**src/rtl/uart_cmd_tx.sv**
```systemverilog
// Host-side UART command transmitter: latches one opcode plus operands and
// serializes them as contiguous start/data/parity/stop frames followed by an idle gap.
module uart_cmd_tx #(
    parameter int unsigned PRESCALE  = 5,
    parameter bit          PAR_EN    = 1'b1,
    parameter bit          PAR_ODD   = 1'b0,
    parameter int unsigned IDLE_BITS = 1
) (
    input  logic       clk,
    input  logic       reset,
    input  logic       cmd_valid,
    output logic       cmd_ready,
    input  logic [7:0] cmd_op,
    input  logic [7:0] cmd_b0,
    input  logic [7:0] cmd_b1,
    input  logic [7:0] cmd_b2,
    output logic       tx_out,
    output logic       busy,
    output logic       cmd_err
);

    localparam int unsigned CNT_W = (PRESCALE > 1) ? $clog2(PRESCALE) : 1;
    localparam int unsigned GAP_W = (IDLE_BITS > 1) ? $clog2(IDLE_BITS) : 1;

    localparam logic [CNT_W-1:0] CNT_RELOAD = CNT_W'(PRESCALE - 1);
    localparam logic [GAP_W-1:0] GAP_LAST   = GAP_W'(IDLE_BITS - 1);

    localparam logic [7:0] OP_REG_WR = 8'hAA;
    localparam logic [7:0] OP_REG_RD = 8'hBB;
    localparam logic [7:0] OP_ALU_WP = 8'hCC;
    localparam logic [7:0] OP_ALU_NP = 8'hDD;

    typedef enum logic [2:0] {
        S_IDLE,
        S_START,
        S_DATA,
        S_PARITY,
        S_STOP,
        S_GAP
    } state_e;

    state_e            state_q, state_d;
    logic [CNT_W-1:0]  cnt_q,   cnt_d;
    logic [2:0]        bit_q,   bit_d;
    logic [1:0]        byte_q,  byte_d;
    logic [1:0]        last_q,  last_d;
    logic [GAP_W-1:0]  gap_q,   gap_d;
    logic [3:0][7:0]   data_q,  data_d;
    logic              tx_q,    tx_d;
    logic              ready_q, ready_d;
    logic              busy_q,  busy_d;
    logic              err_q,   err_d;

    logic              op_ok_c;
    logic [1:0]        op_last_c;
    logic              bit_end_c;
    logic              accept_c;
    logic [7:0]        cur_byte_c;
    logic              parity_c;

    // Opcode decode: index of the last byte to send, counting the opcode as byte 0
    always_comb begin
        op_ok_c   = 1'b1;
        op_last_c = 2'd0;
        case (cmd_op)
            OP_REG_WR: op_last_c = 2'd2;
            OP_REG_RD: op_last_c = 2'd1;
            OP_ALU_WP: op_last_c = 2'd3;
            OP_ALU_NP: op_last_c = 2'd1;
            default:   op_ok_c   = 1'b0;
        endcase
    end

    assign bit_end_c = (cnt_q == '0);
    assign accept_c  = cmd_valid & ready_q;

    always_comb begin
        state_d = state_q;
        cnt_d   = cnt_q;
        bit_d   = bit_q;
        byte_d  = byte_q;
        last_d  = last_q;
        gap_d   = gap_q;
        data_d  = data_q;
        err_d   = 1'b0;

        case (state_q)
            S_IDLE: begin
                if (accept_c) begin
                    if (op_ok_c) begin
                        state_d = S_START;
                        cnt_d   = CNT_RELOAD;
                        byte_d  = 2'd0;
                        last_d  = op_last_c;
                        data_d  = {cmd_b2, cmd_b1, cmd_b0, cmd_op};
                    end else begin
                        err_d = 1'b1;
                    end
                end
            end
            S_START: begin
                if (bit_end_c) begin
                    state_d = S_DATA;
                    cnt_d   = CNT_RELOAD;
                    bit_d   = 3'd0;
                end else begin
                    cnt_d = cnt_q - CNT_W'(1);
                end
            end
            S_DATA: begin
                if (bit_end_c) begin
                    cnt_d = CNT_RELOAD;
                    if (bit_q == 3'd7) begin
                        state_d = PAR_EN ? S_PARITY : S_STOP;
                    end else begin
                        bit_d = bit_q + 3'd1;
                    end
                end else begin
                    cnt_d = cnt_q - CNT_W'(1);
                end
            end
            S_PARITY: begin
                if (bit_end_c) begin
                    state_d = S_STOP;
                    cnt_d   = CNT_RELOAD;
                end else begin
                    cnt_d = cnt_q - CNT_W'(1);
                end
            end
            S_STOP: begin
                if (bit_end_c) begin
                    cnt_d = CNT_RELOAD;
                    if (byte_q == last_q) begin
                        state_d = S_GAP;
                        gap_d   = '0;
                    end else begin
                        state_d = S_START;
                        byte_d  = byte_q + 2'd1;
                    end
                end else begin
                    cnt_d = cnt_q - CNT_W'(1);
                end
            end
            S_GAP: begin
                if (bit_end_c) begin
                    cnt_d = CNT_RELOAD;
                    if (gap_q == GAP_LAST) begin
                        state_d = S_IDLE;
                    end else begin
                        gap_d = gap_q + GAP_W'(1);
                    end
                end else begin
                    cnt_d = cnt_q - CNT_W'(1);
                end
            end
            default: begin
                state_d = S_IDLE;
            end
        endcase
    end

    // Line level for the upcoming cycle, derived from next-state so tx_out is a flop
    assign cur_byte_c = data_d[byte_d];
    assign parity_c   = (^cur_byte_c) ^ PAR_ODD;

    always_comb begin
        tx_d    = 1'b1;
        ready_d = (state_d == S_IDLE);
        busy_d  = (state_d != S_IDLE);
        case (state_d)
            S_START:  tx_d = 1'b0;
            S_DATA:   tx_d = cur_byte_c[bit_d];
            S_PARITY: tx_d = parity_c;
            default:  tx_d = 1'b1;
        endcase
    end

    always_ff @(posedge clk) begin
        if (reset) begin
            state_q <= S_IDLE;
            cnt_q   <= '0;
            bit_q   <= 3'd0;
            byte_q  <= 2'd0;
            last_q  <= 2'd0;
            gap_q   <= '0;
            data_q  <= '0;
            tx_q    <= 1'b1;
            ready_q <= 1'b0;
            busy_q  <= 1'b0;
            err_q   <= 1'b0;
        end else begin
            state_q <= state_d;
            cnt_q   <= cnt_d;
            bit_q   <= bit_d;
            byte_q  <= byte_d;
            last_q  <= last_d;
            gap_q   <= gap_d;
            data_q  <= data_d;
            tx_q    <= tx_d;
            ready_q <= ready_d;
            busy_q  <= busy_d;
            err_q   <= err_d;
        end
    end

    assign tx_out    = tx_q;
    assign cmd_ready = ready_q;
    assign busy      = busy_q;
    assign cmd_err   = err_q;

endmodule
```
**config.mk**
```make
export PLATFORM = ihp-sg13g2
export DESIGN_NAME = uart_cmd_tx
export DESIGN_NICKNAME = d
export VERILOG_FILES = /design/src/rtl/uart_cmd_tx.sv
export SDC_FILE = /design/constraint.sdc
export NUM_CORES = 1
export LEC_CHECK = 0
export BUFFER_PORTS_ARGS = -buffer_cell sg13g2_buf_2
export CORE_ASPECT_RATIO = 2
export CORE_UTILIZATION = 62
export DETAILED_ROUTE_END_ITERATION = 8
export GPL_TIMING_DRIVEN = 0
export PLACE_DENSITY = 0.84
export SLEW_MARGIN = 20
export SYNTH_ARGS = -nofsm -noshare
export SYNTH_HDL_FRONTEND = slang
export SYNTH_SLANG_ARGS = --single-unit
```
**constraint.sdc**
```tcl
create_clock -name clk -period 4.8 [get_ports clk]
set_clock_uncertainty 0.2 [all_clocks]
set_input_delay 0.24 -clock clk [delete_from_list [all_inputs] [get_ports clk]]
set_output_delay 0.24 -clock clk [all_outputs]
set_load 0.02 [all_outputs]
```
==> metrics.csv, run 1 <==
stage,metric,value,unit
cts,clock slew at reported path FFs,0.05,ns
worst_hold_path,Hold Crit Class,input port to register,
cts,CTS tree,done,
final_layout,Layout Utilization,79.5,%
die,die area,16100,sq um
timing,Peak Freq,346,MHz
synthesis,#FFs+latches synth,49,
timing,RSZ-0062 raised after global routing,no,
synthesis,most common cell in the synthesized netlist,dfrbpq_1,
worst_setup_path,Crit Path Max Fanout,8,
placed_design,Buffers on Ports,38,
final_layout,fraction of layout cells with a size suffix above 1,12.6,%
cts,Skew-Pair Late Insertion Delay,0.23,ns
route,Routed WL per cell,25.2,um
synthesis,Synth Flop Type,dfrbpq_1,
pwr,VDD IR max,1130,uV
timing,fin crit period,2.89,ns
timing,worst relative slew slack,87.8,%
synthesis,Cell variety after synth,34,
worst_hold_path,WHS Endpoint,state_q[1],
worst_setup_path,CP arrival,2.81,ns
synthesis,largest family of logic cells by synthesized area,simple AND/OR/NAND/NOR gates,
grt,Congestion Overflow GR,0,
worst_setup_path,Crit path required time,4.72,ns
synthesis,"top cells by area, synth","dfrbpq_1, nand2_1, a21oi_1, mux4_1, mux2_1",
cts,hold bufs inserted after CTS,16,
synthesis,Syn Inst Count,304,
pwr,total power,760,uW
timing,setup TNS,0,ns
pwr,leakage power,0.134,uW
final_layout,fin nets,467,
route,Routed Antenna Nets,0,
cts,CTS H-tree depth,3,
worst_hold_path,WHS Path Cells,3,
synthesis,post-synth top area share,47.6,%
die,tapcell count,0,
synthesis,Post-synth top cells,"dfrbpq_1, nand2_1, a21oi_1",
cts,number of setup buffers added after CTS,0,
timing,max-fanout violation count,0,
grt,initial antenna violation count,0,
cts,post-CTS sizing,0,
route,final wirelength,11.0,mm
die,Die Span Y,163,um
synthesis,sequential-to-total area share from yosys stat,47.6,%
worst_setup_path,R2R Path Start,state_q[0],
route,DR pass1 iterations,4,
cts,Clock Tree Buf Depth,2,
synthesis,Synth warnings,1,
timing,worst setup margin,1.91,ns
grt,largest net degree at the start of global routing,9,
grt,first-pass GRT wire length,17.2,mm
timing,measured slew at the worst slew-check pin,0.305,ns
synthesis,post-synthesis mux area share,8.84,%
cts,Num CTS Buffers,9,
timing,endpoints failing setup,0,
job,Max Cap Viol,0,
worst_setup_path,worst reg2reg setup slack,1.91,ns
timing,Hold Fails Final Rpt,0,
route,drt initial violations,207,
worst_setup_path,startpoint types,register,
timing,fin. max-slew vios,0,
grt,vias in the first global route,2547,
synthesis,Mean Syn Cell Area,16.6,sq um
placed_design,Placement Setup Slack,1.94,ns
die,# rows,33,
worst_setup_path,CP Capture Type,register,
worst_setup_path,reg2reg path depth,14,
worst_hold_path,hold path start,reset,
route,vias,2637,
cts,clock sink total,49,
synthesis,post-synth top area cell,dfrbpq_1,
synthesis,xor/xnor share of the synthesized area,3.16,%
final_layout,Ant. Diodes,0,
placed_design,GPL Wtd Cong,0.509,
outcome,outcome,"complete, no violations",
placed_design,DP HPWL,8.76,mm
final_layout,"Area growth, synth to finish",24.4,%
die,I/O pins,39,
die,core area,7900,sq um
die,Initial Util,63.9,%
worst_setup_path,reg-to-reg endpoint,tx_out,
die,die width,98.8,um
route,Vias/cell,6.03,
synthesis,Compound-Gate Fraction of Synth Area,11.6,%
cts,root buffer cell,buf_4,
route,DR DRC count,0,
synthesis,post-synthesis simple-gate area fraction,24.6,%
grt,gr usage total,10.3,%
pwr,Pwr Density,121,nW/um^2
timing,fin crit share,60.3,%
synthesis,Mapped Area,5050,sq um
worst_setup_path,critical path class,register to register,
-- kinds of logic (layout without fill, tap and decap cells) --
group / count (synthesis) / count (layout)
AOI/OAI and AO/OA: 58 / 58
xor gates and xnor gates: 11 / 11
buffers and inverters: 25 / 110
DFF: 49 / 49
muxes: 18 / 18
other: 1 / 49
and+or+nand+nor: 142 / 142
-- per-stage QoR --
stage / instance area (sq um) / hold slack, ns / cells
global placement: 5740 / 0.0857 / 390
CTS: 6280 / 0.0166 / 437
global route: 6280 / 0.00726 / 437
detailed placement: 5850 / 0.0902 / 405
finish: 6280 / 0.0241 / 437
floorplan: 5400 / 0.0773 / 352
-- registers in the layout (all words and copies together) (netlist names) --
| signal | cells |
|---|---|
| cmd_ready | 1 |
| busy | 1 |
| last_q | 2 |
| bit_q | 3 |
| byte_q | 2 |
| state_q | 3 |
| cnt_q | 3 |
| cmd_err | 1 |
| data_q | 32 |
| tx_out | 1 |
-- critical path, stage by stage, from the launching register on --
cell and delay [ns]:
dfrbpq_1 0.19, buf_8 0.08, buf_1 0.15, nor3_2 0.23, and4_2 0.28, nand3b_1 0.24
a21oi_2 0.17, buf_8 0.12, buf_1 0.26, mux4_1 0.37, mux2_1 0.14, a22oi_1 0.09
nand3b_1 0.12, a21oi_1 0.10, o21ai_1 0.05
-- layout make-up --
| cell class | count | area, sq um |
|---|---|---|
| repair buffers | 69 | 715 |
| inverters | 10 | 54.4 |
| flip-flops and latches | 49 | 2400 |
| multi-input cells | 229 | 2430 |
| clock inverters | 7 | 38.1 |
| tie cells | 49 | 356 |
| clock buffers | 9 | 131 |
| fillers | 343 | 1620 |
| plain buffers | 15 | 151 |
-- layout by cell type, fill, tap and decap left out, drive strengths merged --
| master | n |
|---|---|
| or3 | 2 |
| tiehi | 49 |
| nand3 | 9 |
| a21o | 6 |
| nor4 | 4 |
| nor2b | 20 |
| nand3b | 4 |
| mux2 | 12 |
| nand2 | 42 |
| nor2 | 25 |
| dlygate4sd3 | 16 |
| a21oi | 31 |
| a221oi | 4 |
| buf | 77 |
| mux4 | 6 |
| xor2 | 1 |
| a22oi | 6 |
| inv | 17 |
| or4 | 1 |
| or2 | 4 |
| and4 | 2 |
| o21ai | 11 |
| and2 | 9 |
| nand2b | 4 |
| and3 | 3 |
| dfrbpq | 49 |
| nand4 | 2 |
| nor3 | 11 |
| xnor2 | 10 |
-- worst max-delay path by stage --
stage / from / endpoint / slack (ns)
after floorplan: state_q[0] / tx_out / 2.79
after global placement: state_q[0] / tx_out / 2.50
after detailed placement: state_q[0] / tx_out / 1.94
after CTS: state_q[0] / tx_out / 1.92
after global routing: state_q[0] / tx_out / 1.73
final: state_q[0] / tx_out / 1.91
-- power breakdown --
part | total (uW) | internal [uW] | switching [uW]
logic | 40.0 | 19.6 | 20.3
clock network | 169 | 73.6 | 95.6
registers | 551 | 550 | 0.697
-- layer usage --
layer | GRT usage [%] | wire (um) | vias to the layer above
Metal1 | - | - | 1311
Metal2 | 30.3 | 6080 | 1200
Metal3 | 12.1 | 3720 | 126
Metal4 | 0.991 | 1200 | 0
Metal5 | 0 | 0 | -
Power figures use the tool's default switching activity.
==> inputs of run 2 (changes only) <==
Settings changed: ABC_AREA set to 1, CORE_UTILIZATION 62 to 53, PLACE_DENSITY 0.84 to 0.75.
Clock period 4.8 ns to 2.65 ns, I/O delays scaled along.
==> metrics.csv, run 2 <==
stage,metric,value,unit
outcome,outcome,"complete, no violations",
synthesis,post-synth top area share,43.4,%
synthesis,post-synthesis simple-gate area fraction,37.0,%
timing,fin crit share,89.4,%
timing,worst relative slew slack,88.4,%
pwr,NetSw,288,uW
pwr,Flop pwr share,63.2,%
route,vias,3191,
synthesis,most common cell in the synthesized netlist,nand2_1,
route,DR WL Metal4,701,um
timing,setup TNS,0,ns
synthesis,Compound-Gate Fraction of Synth Area,9.47,%
pwr,switching share of power,17.7,%
timing,RSZ-0062 raised after global routing,no,
grt,gr usage total,9.07,%
timing,fin crit period,2.37,ns
worst_setup_path,CP dominant cell by count,nand3_1,
synthesis,#FFs+latches synth,49,
grt,vias in the first global route,2992,
worst_setup_path,CP Capture Type,register,
grt,first-pass GRT wire length,18.8,mm
route,final wirelength,11.9,mm
worst_setup_path,critical-path cell list,"nor2_1, nand3_1, nor2b_1, buf_2, nand2_2, nand3_1, buf_2, buf_2, buf_8, buf_1, nand2_1, nand3_1, nand2_2, xnor2_1, xnor2_1, nand2_1, nand3_1, nand3_1",
die,I/O pins,39,
timing,Hold Fails Final Rpt,0,
final_layout,max reg flops,32,
synthesis,Syn Inst Count,429,
final_layout,fill count,534,
synthesis,post-synth top area cell,dfrbpq_1,
die,die area,19300,sq um
final_layout,fin nets,603,
pwr,leakage power,0.220,uW
synthesis,Synth Flop Type,dfrbpq_1,
placed_design,placed cells,530,
final_layout,largest register by flop count,data_q,
pwr,P_int,1340,uW
pwr,total power,1630,uW
worst_setup_path,startpoint types,register,
worst_setup_path,CP peak stage delay,0.20,ns
worst_setup_path,critical path class,register to register,
route,Routed Metal2 length,7.44,mm
die,# rows,37,
timing,worst hold margin,0.0271,ns
route,drt initial violations,246,
worst_setup_path,CP arrival,2.23,ns
synthesis,xor/xnor share of the synthesized area,3.15,%
placed_design,Buffers on Ports,37,
final_layout,most frequent cells in the layout,"nand2_1, nand3_1, dfrbpq_1, tiehi, inv_1",
cts,Clock Tree Buf Depth,2,
synthesis,Mean Syn Cell Area,12.9,sq um
cts,CTS tree,done,
cts,CTS H-tree depth,3,
final_layout,"Area growth, synth to finish",26.3,%
route,max layer used,Metal4,
worst_setup_path,Critical-path top delay cell,dfrbpq_1,
cts,Num CTS Buffers,9,
timing,measured slew at the worst slew-check pin,0.291,ns
timing,fin. max-slew vios,0,
synthesis,sequential-to-total area share from yosys stat,43.4,%
pwr,clock share of power,28.1,%
final_layout,Seq. cell area,2400,sq um
pwr,VDD IR max,2990,uV
synthesis,Synth warnings,1,
pwr,Pwr Density,233,nW/um^2
worst_setup_path,Crit Path Max Fanout,8,
grt,largest net degree at the start of global routing,9,
synthesis,largest family of logic cells by synthesized area,simple AND/OR/NAND/NOR gates,
job,Max Cap Viol,0,
die,die width,107,um
die,Die Span Y,180,um
die,core area,10000,sq um
die,Initial Util,55.3,%
synthesis,"top cells by area, synth","dfrbpq_1, nand2_1, nand3_1, a21oi_1, inv_1",
route,DR DRC count,0,
timing,max-fanout violation count,0,
cts,root buffer cell,buf_8,
final_layout,Post-Layout Cell Count,573,
synthesis,post-synthesis mux area share,0,%
timing,Peak Freq,422,MHz
route,WL Metal3,3.74,mm
cts,Skew-Pair Late Insertion Delay,0.18,ns
pwr,Logic pwr share,8.6,%
route,Routed WL per cell,20.7,um
placed_design,GPL Wtd Cong,0.476,
placed_design,DP HPWL,9.52,mm
worst_hold_path,Hold Crit Class,input port to register,
final_layout,Ant. Diodes,0,
timing,endpoints failing setup,0,
final_layout,"most common cell after layout, fill and taps aside",nand2_1,
cts,clock slew at reported path FFs,0.03,ns
synthesis,Mapped Area,5530,sq um
route,DR pass1 iterations,4,
route,Routed Antenna Nets,0,
worst_hold_path,WHS Path Cells,4,
final_layout,fraction of layout cells with a size suffix above 1,11.2,%
cts,clock sink total,49,
worst_setup_path,reg2reg path depth,18,
synthesis,Post-synth top cells,"nand2_1, nand3_1, dfrbpq_1",
grt,Congestion Overflow GR,0,
synthesis,Cell variety after synth,26,
final_layout,area taken by multi-input logic gates,2750,sq um
die,tapcell count,0,
route,Vias/cell,5.57,
grt,initial antenna violation count,0,
worst_setup_path,Crit path required time,2.51,ns
## run 2: cell types whose count changed after synthesis, sizes merged, moves of 6 or more
cell	before	now
and2	9	3
nand2	42	158
nand3	9	51
a21oi	31	38
mux2	12	0
inv	10	36
mux4	6	0
nor2b	20	4
## run 2: power groups by stage
stage / Clock (uW) / Sequential [uW] / Combinational (uW)
floorplan: 0 / 1040 / 66.7
global placement: 0 / 1040 / 111
detailed placement: 0 / 1040 / 119
CTS: 466 / 1030 / 139
global route: 488 / 1030 / 157
finish: 458 / 1030 / 141
## run 2: through the flow
stage	utilization [%]	worst slack, ns	cell area (sq um)
2_1_floorplan	-	0.798	5880
3_3_place_gp	62.2	0.486	6220
3_5_place_dp	63.3	0.108	6330
4_1_cts	69.6	0.101	6960
5_1_grt	69.9	0.0177	6990
6_report	69.9	0.280	6990
## run 2: cells by family (layout without fill, tap and decap cells)
family / Yosys count / count (layout)
compound gates: 54 / 54
xor+xnor: 12 / 12
buf+inv: 54 / 150
flops: 49 / 49
other cells: 1 / 49
simple gates: 259 / 259
## run 2: worst paths after layout
kind	start	end	slack [ns]
min	cmd_b0[7]	data_q[15]	0.03
max reg2reg	state_q[0]	tx_out	0.28
min reg2reg	data_q[7]	data_q[7]	0.10
max	state_q[0]	tx_out	0.28
## run 2: layout make-up
type | instances | share of cell area, %
tie | 49 | 5.09
multi-input combinational | 325 | 39.3
inverter | 36 | 2.80
sequential | 49 | 34.3
clock inverter | 7 | 0.545
clock buffer | 9 | 3.04
buffer | 18 | 2.62
timing repair buffer | 80 | 12.3
## run 2: worst max-delay path: cells and delay by family, from the launching register on
| kind | cells | cell delay [ns] |
|---|---|---|
| xor+xnor | 2 | 0.26 |
| buf+inv | 5 | 0.64 |
| flops | 1 | 0.20 |
| simple gates | 11 | 0.94 |
## run 2: what timing repair did
action	CTS	global route
hold endpoints to repair	22	0
endpoints found under the setup margin	0	1
setup buffers	0	4
hold buffers	23	0
gates resized for setup	0	1
## run 2: per-layer routing
metal | vias to the layer above | GRT usage [%]
Metal4 | 0 | 0.637
Metal2 | 1434 | 27.3
Metal5 | - | 0
Metal3 | 102 | 10.2
Metal1 | 1655 | -
